`config.mk`:
```
export PLATFORM = ihp-sg13g2
export DESIGN_NAME = clint_mtimer
export DESIGN_NICKNAME = d
export VERILOG_FILES = /design/src/rtl/clint_mtimer.sv
export SDC_FILE = /design/constraint.sdc
export NUM_CORES = 1
export LEC_CHECK = 0
export ABC_AREA = 1
export BUFFER_PORTS_ARGS = -buffer_cell sg13g2_buf_2
export CAP_MARGIN = 20
export CORE_UTILIZATION = 53
export DETAILED_ROUTE_END_ITERATION = 8
export PLACE_DENSITY = 0.77
export SLEW_MARGIN = 15
export SYNTH_ARGS = -nofsm -noshare
export SYNTH_HDL_FRONTEND = slang
export SYNTH_SLANG_ARGS = --single-unit
```
`constraint.sdc`:
```
create_clock -name clk -period 3.6 [get_ports clk]
set_clock_uncertainty 0.05 [all_clocks]
set_input_delay 1.08 -clock clk [delete_from_list [all_inputs] [get_ports clk]]
set_output_delay 1.08 -clock clk [all_outputs]
set_load 0.02 [all_outputs]
```
`src/rtl/clint_mtimer.sv`:
```
// clint_mtimer: memory-mapped RISC-V machine timer (mtime / mtimecmp).
//
// Sits on the LSU's MMIO request/response port. It accepts one request at a time
// and answers with a single-cycle latency. It drives a registered, level-sensitive
// timer interrupt whenever mtime >= mtimecmp, using an unsigned comparison.
//
// Ports
//   clk, rst_n        clock, synchronous active-low reset
//   req_valid_i       request valid
//   req_ready_o       request accepted when valid & ready (only for in-range addresses)
//   req_wen_i         1 = write, 0 = read
//   req_addr_i        byte address
//   req_wdata_i       write data
//   req_wmask_i       byte strobes, bit i -> wdata[8i+7:8i]
//   addr_hit_o        combinational: address inside [BASE_ADDR, BASE_ADDR + 0xC000)
//   rsp_valid_o       response valid, held until rsp_ready_i
//   rsp_ready_i       response consumed when valid & ready
//   rsp_rdata_o       read data (0 for writes and errors)
//   rsp_err_o         unmapped or misaligned offset
//   timer_int_o       machine timer interrupt, level, registered
module clint_mtimer #(
  parameter logic [63:0] BASE_ADDR    = 64'h0200_0000,
  parameter logic [15:0] MTIMECMP_OFF = 16'h4000,
  parameter logic [15:0] MTIME_OFF    = 16'hBFF8,
  parameter int unsigned PRESCALE     = 1
) (
  input  logic        clk,
  input  logic        rst_n,
  input  logic        req_valid_i,
  output logic        req_ready_o,
  input  logic        req_wen_i,
  input  logic [63:0] req_addr_i,
  input  logic [63:0] req_wdata_i,
  input  logic [7:0]  req_wmask_i,
  output logic        addr_hit_o,
  output logic        rsp_valid_o,
  input  logic        rsp_ready_i,
  output logic [63:0] rsp_rdata_o,
  output logic        rsp_err_o,
  output logic        timer_int_o
);

  localparam int unsigned PrescW = (PRESCALE > 1) ? $clog2(PRESCALE) : 1;
  localparam logic [PrescW-1:0] PrescMax = PrescW'(PRESCALE - 1);

  typedef enum logic [0:0] {StIdle, StResp} state_e;

  state_e            r_state;
  logic              r_rsp_valid;
  logic [63:0]       r_rsp_rdata;
  logic              r_rsp_err;
  logic [63:0]       r_mtime;
  logic [63:0]       r_mtimecmp;
  logic [PrescW-1:0] r_presc;
  logic              r_timer_int;

  logic [63:0] w_offset;
  logic        w_hit;
  logic        w_misaligned;
  logic        w_sel_cmp;
  logic        w_sel_time;
  logic        w_err;
  logic        w_accept;
  logic        w_tick;
  logic        w_wr_cmp;
  logic        w_wr_time;
  logic [63:0] w_bitmask;
  logic [63:0] w_cmp_merged;
  logic [63:0] w_time_merged;
  logic [63:0] w_rdata;

  // ---------------------------------------------------------------------------
  // Address decode
  // ---------------------------------------------------------------------------
  assign w_offset     = req_addr_i - BASE_ADDR;
  assign w_hit        = (req_addr_i >= BASE_ADDR) && (req_addr_i < BASE_ADDR + 64'hC000);
  assign w_misaligned = |req_addr_i[2:0];
  assign w_sel_cmp    = !w_misaligned && (w_offset == {48'd0, MTIMECMP_OFF});
  assign w_sel_time   = !w_misaligned && (w_offset == {48'd0, MTIME_OFF});
  assign w_err        = !(w_sel_cmp || w_sel_time);

  assign addr_hit_o  = w_hit;
  assign req_ready_o = (r_state == StIdle) && w_hit;
  assign w_accept    = req_valid_i && req_ready_o;

  // ---------------------------------------------------------------------------
  // Write merge and read mux
  // ---------------------------------------------------------------------------
  always_comb begin
    w_bitmask = '0;
    for (int i = 0; i < 8; i++) begin
      w_bitmask[8*i +: 8] = {8{req_wmask_i[i]}};
    end
  end

  assign w_cmp_merged  = (r_mtimecmp & ~w_bitmask) | (req_wdata_i & w_bitmask);
  assign w_time_merged = (r_mtime & ~w_bitmask) | (req_wdata_i & w_bitmask);

  // An all-zero mask is a successful no-op. It must not suppress the tick.
  assign w_wr_cmp  = w_accept && req_wen_i && w_sel_cmp && (|req_wmask_i);
  assign w_wr_time = w_accept && req_wen_i && w_sel_time && (|req_wmask_i);

  // Reads return the value held before this edge's update.
  always_comb begin
    w_rdata = '0;
    if (!req_wen_i) begin
      if (w_sel_cmp) begin
        w_rdata = r_mtimecmp;
      end else if (w_sel_time) begin
        w_rdata = r_mtime;
      end
    end
  end

  // ---------------------------------------------------------------------------
  // Bus FSM with registered response
  // ---------------------------------------------------------------------------
  always_ff @(posedge clk) begin
    if (!rst_n) begin
      r_state     <= StIdle;
      r_rsp_valid <= 1'b0;
      r_rsp_rdata <= '0;
      r_rsp_err   <= 1'b0;
    end else begin
      case (r_state)
        StIdle: begin
          if (w_accept) begin
            r_state     <= StResp;
            r_rsp_valid <= 1'b1;
            r_rsp_rdata <= w_rdata;
            r_rsp_err   <= w_err;
          end
        end
        StResp: begin
          if (rsp_ready_i) begin
            r_state     <= StIdle;
            r_rsp_valid <= 1'b0;
          end
        end
        default: begin
          r_state     <= StIdle;
          r_rsp_valid <= 1'b0;
        end
      endcase
    end
  end

  // ---------------------------------------------------------------------------
  // Timer registers
  // ---------------------------------------------------------------------------
  assign w_tick = (r_presc == PrescMax);

  always_ff @(posedge clk) begin
    if (!rst_n) begin
      r_presc     <= '0;
      r_mtime     <= '0;
      r_mtimecmp  <= '1;
      r_timer_int <= 1'b0;
    end else begin
      // The prescaler runs independently of software writes to mtime.
      r_presc     <= w_tick ? '0 : r_presc + PrescW'(1);
      r_timer_int <= (r_mtime >= r_mtimecmp);
      // A software write to mtime wins over a coincident tick.
      if (w_wr_time) begin
        r_mtime <= w_time_merged;
      end else if (w_tick) begin
        r_mtime <= r_mtime + 64'd1;
      end
      if (w_wr_cmp) begin
        r_mtimecmp <= w_cmp_merged;
      end
    end
  end

  assign rsp_valid_o = r_rsp_valid;
  assign rsp_rdata_o = r_rsp_rdata;
  assign rsp_err_o   = r_rsp_err;
  assign timer_int_o = r_timer_int;

endmodule

```
==> impl_metrics.json, run 1 <==
{
  "status": "finished with violations",
  "violations": "max-fanout violations",
  "dieHeight_um": 236.4,
  "post-place-cells": 2003,
  "place_congestion": 0.6302,
  "critPathMaxFanout": 8,
  "maxCapViolCount": 0,
  "cts_tree": "done",
  "worst_slew_pin_slew_ns": 0.4229,
  "grt_max_degree": 17,
  "final_cells": 2064,
  "power_density_nw_per_um2": 195.5,
  "slew_viol_final": 0,
  "yosysSeqAreaShare_pct": 44.91,
  "clkTransAtPathRegs_ns": 0.03,
  "die_w_um": 236.4,
  "synth_top_area_share_pct": 44.91,
  "nNetsFinal": 2202,
  "cts.sink_count": 197,
  "synth_seq_cells": 197,
  "area_growth_pct": 23.60,
  "finalHoldViolations": 0,
  "rows": 52,
  "initial_core_util_pct": 54.49,
  "drt_iter0_drc": 908,
  "grt_pass1_wl_um": 79710,
  "gr-total-overflow": 0,
  "routedWlPerCell_um": 24.83,
  "syn_avg_cell_area_um2": 13.66,
  "drv_fanout": 1,
  "ir_drop_mv": 4.769,
  "grt_pass1_vias": 12490,
  "leakage_nw": 932.5,
  "clockBufferDepth": 3,
  "cp-end-kind": "register",
  "ant_nets": 0,
  "whs_ns": 0.2473,
  "cts_buffers": 49,
  "nWellTaps": 0,
  "diodes": 0,
  "place_hpwl_um": 41560,
  "drc": 0,
  "place_ws_ns": -0.1229,
  "period_share_pct": 94.67,
  "setup_viol": 0,
  "crit_arrival_ns": 3.59,
  "ys_types": 30,
  "port_buffers": 209,
  "clock_latency_ns": 0.38,
  "synth.yosys.warnings": 1,
  "dieArea_um2": 55870,
  "synth_top_cell_by_area": "dfrbpq_1",
  "dr_total_vias": 12350,
  "rsz0062_at_grt": "false",
  "critPathKind": "in2reg",
  "cts_root_buf": "buf_8",
  "htreeDepth": 5,
  "post-route-util_pct": 67.35,
  "required_ns": 3.78,
  "slew_headroom_pct": 83.14,
  "period_needed_ns": 3.408,
  "viasPerCell": 5.984,
  "drt-total-wl_um": 51250,
  "core_area_um2": 39440,
  "hold_buffers": 0,
  "syn-instance-count": 1573,
  "fmax_ghz": 0.2934,
  "synthTopCellsByArea": "dfrbpq_1, a21oi_1, o21ai_1",
  "first_pass_iters": 5,
  "io_pins": 210,
  "grt_usage_pct": 12.02,
  "syn_area_um2": 21490,
  "setup_slack_ns": 0.1920,
  "layout-drive-gt1-share_pct": 13.66,
  "start_kind": "input pin",
  "hp-class": "reg2reg",
  "finalPower_mw": 5.194,
  "antenna_found_initial": 0
}
critical path, stage by stage:
cell      delay [ns]
buf_2           0.06
nor4_1          0.21
inv_1           0.09
nor4_1          0.12
nand2_1         0.17
nor4_1          0.22
nand2_1         0.10
inv_1           0.06
nand2_1         0.07
nor2_1          0.19
nand2_1         0.35
inv_1           0.28
buf_2           0.17
nand2_1         0.19
o21ai_1         0.15
a221oi_1        0.09
layer usage:
metal | vias up | GRT usage (%) | wire (um)
Metal1 | 6372 | - | -
Metal2 | 5493 | 28.11 | 24530
Metal3 | 484 | 19.98 | 23610
Metal4 | 2 | 0.7785 | 3115
Metal5 | - | 0 | 2
flip-flops by register name (all words and copies together), names as in the netlist:
signal and flops:
r_mtimecmp 64, rsp_err_o 1, timer_int_o 1, rsp_rdata_o 64, rsp_valid_o 1, r_presc 1, r_state 1, r_mtime 64
cell families (layout without fill, tap and decap cells):
family,after synthesis,in the layout,share of synthesized area (%)
AOI/OAI and AO/OA,547,547,24.90
and+or+nand+nor,510,510,20.16
buffers and inverters,301,596,8.883
DFF,197,197,44.91
xor gates and xnor gates,16,16,1.081
other,2,198,0.06755
report_power, final:
part	internal, mW	switching, mW	total, mW
sequential	2.90	0.0326	2.93
clock	1.32	0.676	2.00
combinational	0.0944	0.164	0.259
total	4.32	0.873	5.19
cell type report:
cell class / count / area [um2]
inverters: 191 / 1040
clock buffers: 49 / 1504
repair buffers: 351 / 2972
fillers: 2064 / 12880
flip-flops and latches: 197 / 9651
clock inverters: 5 / 27.22
multi-input cells: 1073 / 9932
tie cells: 198 / 1437
Yosys cell counts:
| cell | instances |
|---|---|
| nand2_1 | 179 |
| nand2b_1 | 72 |
| and4_1 | 3 |
| a21o_1 | 1 |
| or4_1 | 4 |
| nor2_1 | 100 |
| xnor2_1 | 15 |
| xor2_1 | 1 |
| or2_1 | 5 |
| a221oi_1 | 29 |
| dfrbpq_1 | 197 |
| nand4_1 | 23 |
| a22oi_1 | 121 |
| nor3_2 | 8 |
| nor2_2 | 1 |
| inv_1 | 191 |
| buf_1 | 104 |
| nor2b_1 | 11 |
| tiehi | 1 |
| tielo | 1 |
| o21ai_1 | 179 |
| buf_4 | 3 |
| nor3_1 | 28 |
| a21oi_2 | 2 |
| a21oi_1 | 215 |
| nand3b_1 | 6 |
| and2_1 | 3 |
| nand3_1 | 40 |
| buf_8 | 3 |
| nor4_1 | 27 |
path summary, 6_finish.rpt:
path	to	cells past startpoint	slack, ns	from
worst min register to register	rsp_err_o	2	0.25	rsp_err_o
worst min-delay path	rsp_err_o	2	0.25	rsp_err_o
worst max-delay path	r_mtime[29]	16	0.19	req_addr_i[30]
worst max register to register	r_mtime[57]	21	0.34	r_mtime[1]
repair_timing:
action,CTS,global route
endpoints found under the setup margin,0,12
resized for setup,0,2
setup buffers,0,7
placed cells by master (no fill, tap or decap), types with 2 or more instances in the layout:
| cell | n |
|---|---|
| or2_1 | 5 |
| and2_1 | 3 |
| xnor2_1 | 15 |
| a22oi_1 | 121 |
| inv_1 | 196 |
| nand2_1 | 178 |
| o21ai_1 | 179 |
| nand3_1 | 40 |
| nor2b_1 | 11 |
| nor2_1 | 100 |
| dfrbpq_1 | 197 |
| buf_4 | 2 |
| nand2b_1 | 72 |
| or4_1 | 4 |
| nand4_1 | 23 |
| a21oi_2 | 2 |
| nand3b_1 | 6 |
| buf_8 | 34 |
| nor4_1 | 26 |
| buf_2 | 217 |
| a221oi_1 | 29 |
| buf_1 | 131 |
| nor3_2 | 8 |
| nor3_1 | 28 |
| a21oi_1 | 215 |
| tiehi | 197 |
| and4_1 | 3 |
| buf_16 | 16 |
per-stage QoR:
| step | TNS [ns] | cell area, um2 |
|---|---|---|
| after floorplan | 0 | 22910 |
| after global placement | 0 | 24960 |
| after detailed placement | -1.272 | 24960 |
| after CTS | 0 | 26490 |
| after global routing | 0 | 26560 |
| final | 0 | 26560 |
No activity file was read; power rests on OpenSTA's default activity.
==> inputs of run 2 (changes only) <==
CELL_PAD_IN_SITES_DETAIL_PLACEMENT = 0   (was unset)
CELL_PAD_IN_SITES_GLOBAL_PLACEMENT = 1   (was unset)
CORE_UTILIZATION = 44   (was 53)
PLACE_DENSITY = unset   (was 0.77)
PLACE_DENSITY_LB_ADDON = 0.1   (was unset)
SLEW_MARGIN = unset   (was 15)
==> run 2 against run 1 <==
Effect of this change: the run still ends with max-fanout violations unresolved; sequential power barely moved; die area rose by 17%; final area rose by 0.18%; clock-buffer cell count did not move; critical endpoint is now r_mtime[60]; non-clock buffer count rose by 4; worst setup slack improved by 0.13 ns; sequential share of layout area fell by 0.067 points; combinational power rose by 2%; clock power rose by 2%; flip-flop and latch count did not move; final cell count rose by 0.19%; register-to-register slack got worse by 0.02 ns; largest power group unchanged.
==> impl_metrics.json, run 2 (synthesis results as in run 1) <==
{
  "whs_ns": 0.2422,
  "clkTransAtPathRegs_ns": 0.03,
  "slew_viol_final": 0,
  "area_growth_pct": 23.82,
  "leakage_nw": 1460,
  "drt_iter0_drc": 612,
  "whs_path_depth": 2,
  "crit_start": "r_mtime[4]",
  "drv_fanout": 1,
  "dieArea_um2": 65540,
  "dpl-instance-area_um2": 25070,
  "whs_endpoint": "rsp_err_o",
  "internal_power_mw": 4.322,
  "gr-total-overflow": 0,
  "start_kind": "register",
  "first_pass_iters": 4,
  "period_share_pct": 90.99,
  "r2r-start": "r_mtime[4]",
  "initial_core_util_pct": 44.49,
  "place_congestion": 0.6080,
  "viasPerCell": 5.898,
  "post-route-util_pct": 55.09,
  "grt_usage_pct": 10.86,
  "cts_root_buf": "buf_8",
  "place_ws_ns": 0.2016,
  "routedWlPerCell_um": 26.15,
  "clock_latency_ns": 0.39,
  "final_cell_area_um2": 26610,
  "nWellTaps": 0,
  "die_w_um": 256.0,
  "antenna_found_initial": 0,
  "setup_viol": 0,
  "cts_buffers": 49,
  "critPathMaxStageDelay_ns": 0.23,
  "io_pins": 210,
  "grt_pass1_wl_um": 83800,
  "power_density_nw_per_um2": 196.9,
  "dieHeight_um": 256.0,
  "reg2regPathDepth": 21,
  "ir_drop_mv": 9.779,
  "critPathMaxFanout": 5,
  "crit_arrival_ns": 3.48,
  "critPathKind": "reg2reg",
  "grt_pass1_vias": 12680,
  "final_common_cell": "buf_2",
  "timing.rr.end": "r_mtime[60]",
  "cp-end-kind": "register",
  "nNetsFinal": 2206,
  "required_ns": 3.81,
  "fin_tns_setup_ns": 0,
  "dr_total_vias": 12200,
  "r2r_slack_ns": 0.32,
  "finalHoldViolations": 0,
  "clkPwrFrac_pct": 39.0,
  "hold_buffers": 0,
  "slew_headroom_pct": 82.94,
  "status": "finished with violations",
  "hp-class": "reg2reg",
  "port_buffers": 209,
  "hp-start": "rsp_err_o",
  "diodes": 0,
  "cts_tree": "done",
  "path_common_cell": "nor3_2",
  "post-place-cells": 2013,
  "ant_nets": 0,
  "clockBufferDepth": 3,
  "grt_max_degree": 17,
  "violations": "max-fanout violations",
  "layout-drive-gt1-share_pct": 13.78,
  "period_needed_ns": 3.276,
  "worst_path_max_delay_cell": "nand4_1",
  "cts.sink_count": 197,
  "final_cells": 2068,
  "combPwrFrac_pct": 5.0,
  "rows": 58,
  "setup_slack_ns": 0.3244,
  "drt-total-wl_um": 54080,
  "place_hpwl_um": 43570,
  "htreeDepth": 5,
  "rsz0062_at_grt": "false",
  "finalPower_mw": 5.239,
  "worst_slew_pin_slew_ns": 0.4278,
  "core_area_um2": 48300,
  "power.switching_mw": 0.9150,
  "path_cells": "inv_1, nor3_2, nand4_1, nor3_2, nand4_1, buf_2, nor3_2, nand4_1, nor3_2, nand4_1, nor3_2, nand4_1, buf_1, nor3_2, nand4_1, buf_1, nor3_2, nand3_1, nand2_1, nand3_1, a21oi_1",
  "maxCapViolCount": 0,
  "swShare_pct": 17.47,
  "pwr-share-seq_pct": 56.0,
  "final_cell_mix": "buf_2, a21oi_1, dfrbpq_1, tiehi, inv_1",
  "fmax_ghz": 0.3053,
  "drc": 0
}
[run 2: changes by cell type in the layout (fill, tap and decap cells not counted)]
cell | before | now
buf_2 | 217 | 220
buf_4 | 2 | 1
buf_8 | 34 | 36
nor4_1 | 26 | 27
nor4_2 | 1 | 0
[run 2: what timing repair did]
item                                    4_1_cts  5_1_grt
setup buffers                                 0        1
gates resized for setup                       0        1
endpoints found under the setup margin        0        5
[run 2: worst max-delay path by stage]
| stage | endpoint | slack, ns | cells after the start |
|---|---|---|---|
| 4_1_cts | r_mtime[59] | 0.32 | 21 |
| 3_3_place_gp | rsp_rdata_o[5] | 0.27 | 14 |
| 2_1_floorplan | r_mtime[6] | 0.21 | 16 |
| 5_1_grt | r_mtime[63] | 0.003 | 21 |
| 6_report | r_mtime[60] | 0.32 | 21 |
| 3_5_place_dp | r_mtime[62] | 0.20 | 14 |
[run 2: layout make-up]
cell class / count / area (um2)
fill: 2878 / 21690
multi-input combinational: 1073 / 9921
sequential: 197 / 9651
timing repair buffer: 355 / 3032
clock buffer: 49 / 1504
tie: 198 / 1437
inverter: 191 / 1040
clock inverter: 5 / 27.22
[run 2: layer usage]
metal	track usage, %	routed length [um]	vias up
Metal4	0.1322	1637	6
Metal1	-	-	6374
Metal3	19.01	26320	287
Metal2	24.80	26090	5530
Metal5	0	38	-
[run 2: critical path, delay by kind of cell, from the launching register on]
family / cells / cell delay, ns
compound gates: 1 / 0.08
buf+inv: 4 / 0.53
flops: 1 / 0.22
simple gates: 16 / 2.26
[run 2: power groups by stage]
stage                     sequential, mW  clock [mW]  combinational (mW)
after floorplan                     2.94           0               0.162
after global placement              2.96           0               0.256
after detailed placement            2.96           0               0.258
after CTS                           2.93        2.07               0.259
after global routing                2.94        2.17               0.297
final                               2.93        2.04               0.264
==> inputs of run 3 (changes only) <==
--- a/config.mk
+++ b/config.mk
@@ -14,3 +14,3 @@
 export DETAILED_ROUTE_END_ITERATION = 8
-export PLACE_DENSITY_LB_ADDON = 0.1
+export PLACE_DENSITY = 0.85
 export SYNTH_ARGS = -nofsm -noshare
==> constraint.sdc (replaced) <==
create_clock -name clk -period 3.6 [get_ports clk]
set_clock_uncertainty 0.05 [all_clocks]
set_input_delay 0.36 -clock clk [delete_from_list [all_inputs] [get_ports clk]]
set_output_delay 0.36 -clock clk [all_outputs]
set_load 0.02 [all_outputs]
==> run 3 against run 2 <==
Effect of this change: register-to-register slack worse by 0.04 ns; final area is 0.59% lower; maximum frequency down 1.1%; first-iteration DRC count is 10% higher; sequential share of layout area up 0.23 points; clock power is essentially flat; wire length is 1.3% lower; final cell count is 0.82% lower; utilization decreased by 0.32 points; the flow still finishes with violations (max-fanout violations); critical path type unchanged; flip-flop and latch count is the same.
==> impl_metrics.json, run 3 (synthesis results as in run 1) <==
{
  "port_buffers": 209,
  "place_congestion": 0.6228,
  "grt_usage_pct": 10.59,
  "final_common_cell": "a21oi_1",
  "required_ns": 3.81,
  "finalPower_mw": 5.235,
  "place_ws_ns": 0.004605,
  "dieArea_um2": 65540,
  "routedWlPerCell_um": 26.01,
  "worst_slew_pin_slew_ns": 0.4610,
  "drt-total-wl_um": 53350,
  "slew_viol_final": 0,
  "ir_drop_mv": 3.783,
  "drt_iter0_drc": 674,
  "critPathKind": "reg2reg",
  "die_w_um": 256.0,
  "io_pins": 210,
  "viasPerCell": 5.983,
  "period_share_pct": 92.04,
  "cp-end-kind": "register",
  "fmax_ghz": 0.3018,
  "antenna_found_initial": 0,
  "violations": "max-fanout violations",
  "htreeDepth": 5,
  "period_needed_ns": 3.314,
  "drv_fanout": 1,
  "place_hpwl_um": 42830,
  "start_kind": "register",
  "area_growth_pct": 23.10,
  "first_pass_iters": 4,
  "initial_core_util_pct": 44.49,
  "setup_slack_ns": 0.2865,
  "dieHeight_um": 256.0,
  "cts_tree": "done",
  "finalHoldViolations": 0,
  "clock_latency_ns": 0.38,
  "nWellTaps": 0,
  "final_cell_mix": "a21oi_1, buf_2, tiehi, inv_1, dfrbpq_1",
  "critPathMaxFanout": 6,
  "nNetsFinal": 2189,
  "cts_buffers": 49,
  "hp-class": "in2reg",
  "crit_arrival_ns": 3.52,
  "whs_ns": 0.1465,
  "rsz0062_at_grt": "true",
  "setup_viol": 0,
  "grt_pass1_wl_um": 81840,
  "status": "finished with violations",
  "slew_headroom_pct": 81.61,
  "diodes": 0,
  "leakage_nw": 1469,
  "maxCapViolCount": 0,
  "cts.sink_count": 197,
  "clkTransAtPathRegs_ns": 0.03,
  "power_density_nw_per_um2": 197.9,
  "core_area_um2": 48300,
  "drc": 0,
  "dr_total_vias": 12270,
  "layout-drive-gt1-share_pct": 13.65,
  "grt_pass1_vias": 12340,
  "grt_max_degree": 17,
  "cts_root_buf": "buf_8",
  "rows": 58,
  "post-route-util_pct": 54.77,
  "hold_buffers": 0,
  "clockBufferDepth": 3,
  "gr-total-overflow": 0,
  "ant_nets": 0
}
[run 3: cell types whose count changed in the layout (fill, tap and decap cells not counted), sizes merged]
| cell | before | now |
|---|---|---|
| buf | 404 | 387 |
[run 3: stage by stage]
stage	area (um2)	TNS [ns]	instances
after floorplan	22910	0	1769
after global placement	24820	0	1987
after detailed placement	24820	0	1987
after CTS	26370	0	2043
after global routing	26460	-0.06034	2051
final	26460	0	2051
[run 3: per-layer routing]
| metal | wire (um) | share of wire [%] | vias to the layer above | GRT usage, % |
|---|---|---|---|---|
| Metal5 | 45 | 0.084 | - | 0 |
| Metal4 | 2196 | 4.1 | 4 | 0.3173 |
| Metal3 | 25420 | 48 | 365 | 18.13 |
| Metal2 | 25690 | 48 | 5570 | 24.51 |
| Metal1 | - | - | 6333 | - |
[run 3: critical path: stages (launching register included)]
cell and delay [ns]:
dfrbpq_1 0.24, nand3_1 0.15, nor3_2 0.14, nand4_1 0.18
nor3_2 0.18, nand4_1 0.21, nor3_2 0.16, nand4_1 0.20
nor3_2 0.12, nand4_1 0.18, nor3_2 0.13, nand4_1 0.16
buf_4 0.13, nor3_2 0.14, nand4_1 0.14, buf_2 0.12
nor2_2 0.09, nand3_1 0.12, buf_4 0.12, o21ai_1 0.08
nand2_1 0.08, a21oi_2 0.06
[run 3: cell type report]
| type | instances | area (um2) |
|---|---|---|
| clock buffers | 49 | 1504 |
| clock inverters | 5 | 27.22 |
| fillers | 2863 | 21850 |
| inverters | 191 | 1040 |
| multi-input cells | 1073 | 9932 |
| flip-flops and latches | 197 | 9654 |
| tie cells | 198 | 1437 |
| repair buffers | 338 | 2861 |
[run 3: final timing paths]
kind	from	to	slack, ns	depth (start not counted)
worst max register to register	r_mtime[2]	r_mtime[62]	0.29	21
worst min-delay path	rsp_ready_i	r_state	0.15	4
worst max-delay path	r_mtime[2]	r_mtime[62]	0.29	21
worst min register to register	rsp_err_o	rsp_err_o	0.24	2
[run 3: power breakdown]
| group | switching (mW) | internal (mW) |
|---|---|---|
| Sequential | 0.0344 | 2.90 |
| Clock | 0.714 | 1.32 |
| Combinational | 0.166 | 0.0931 |
| Total | 0.914 | 4.32 |
[run 3: repair_timing]
item,CTS,global route
endpoints found under the hold margin,0,0
endpoints found under the setup margin,1,15
gates resized for setup,0,4
setup buffers,2,8
pin swaps,1,8
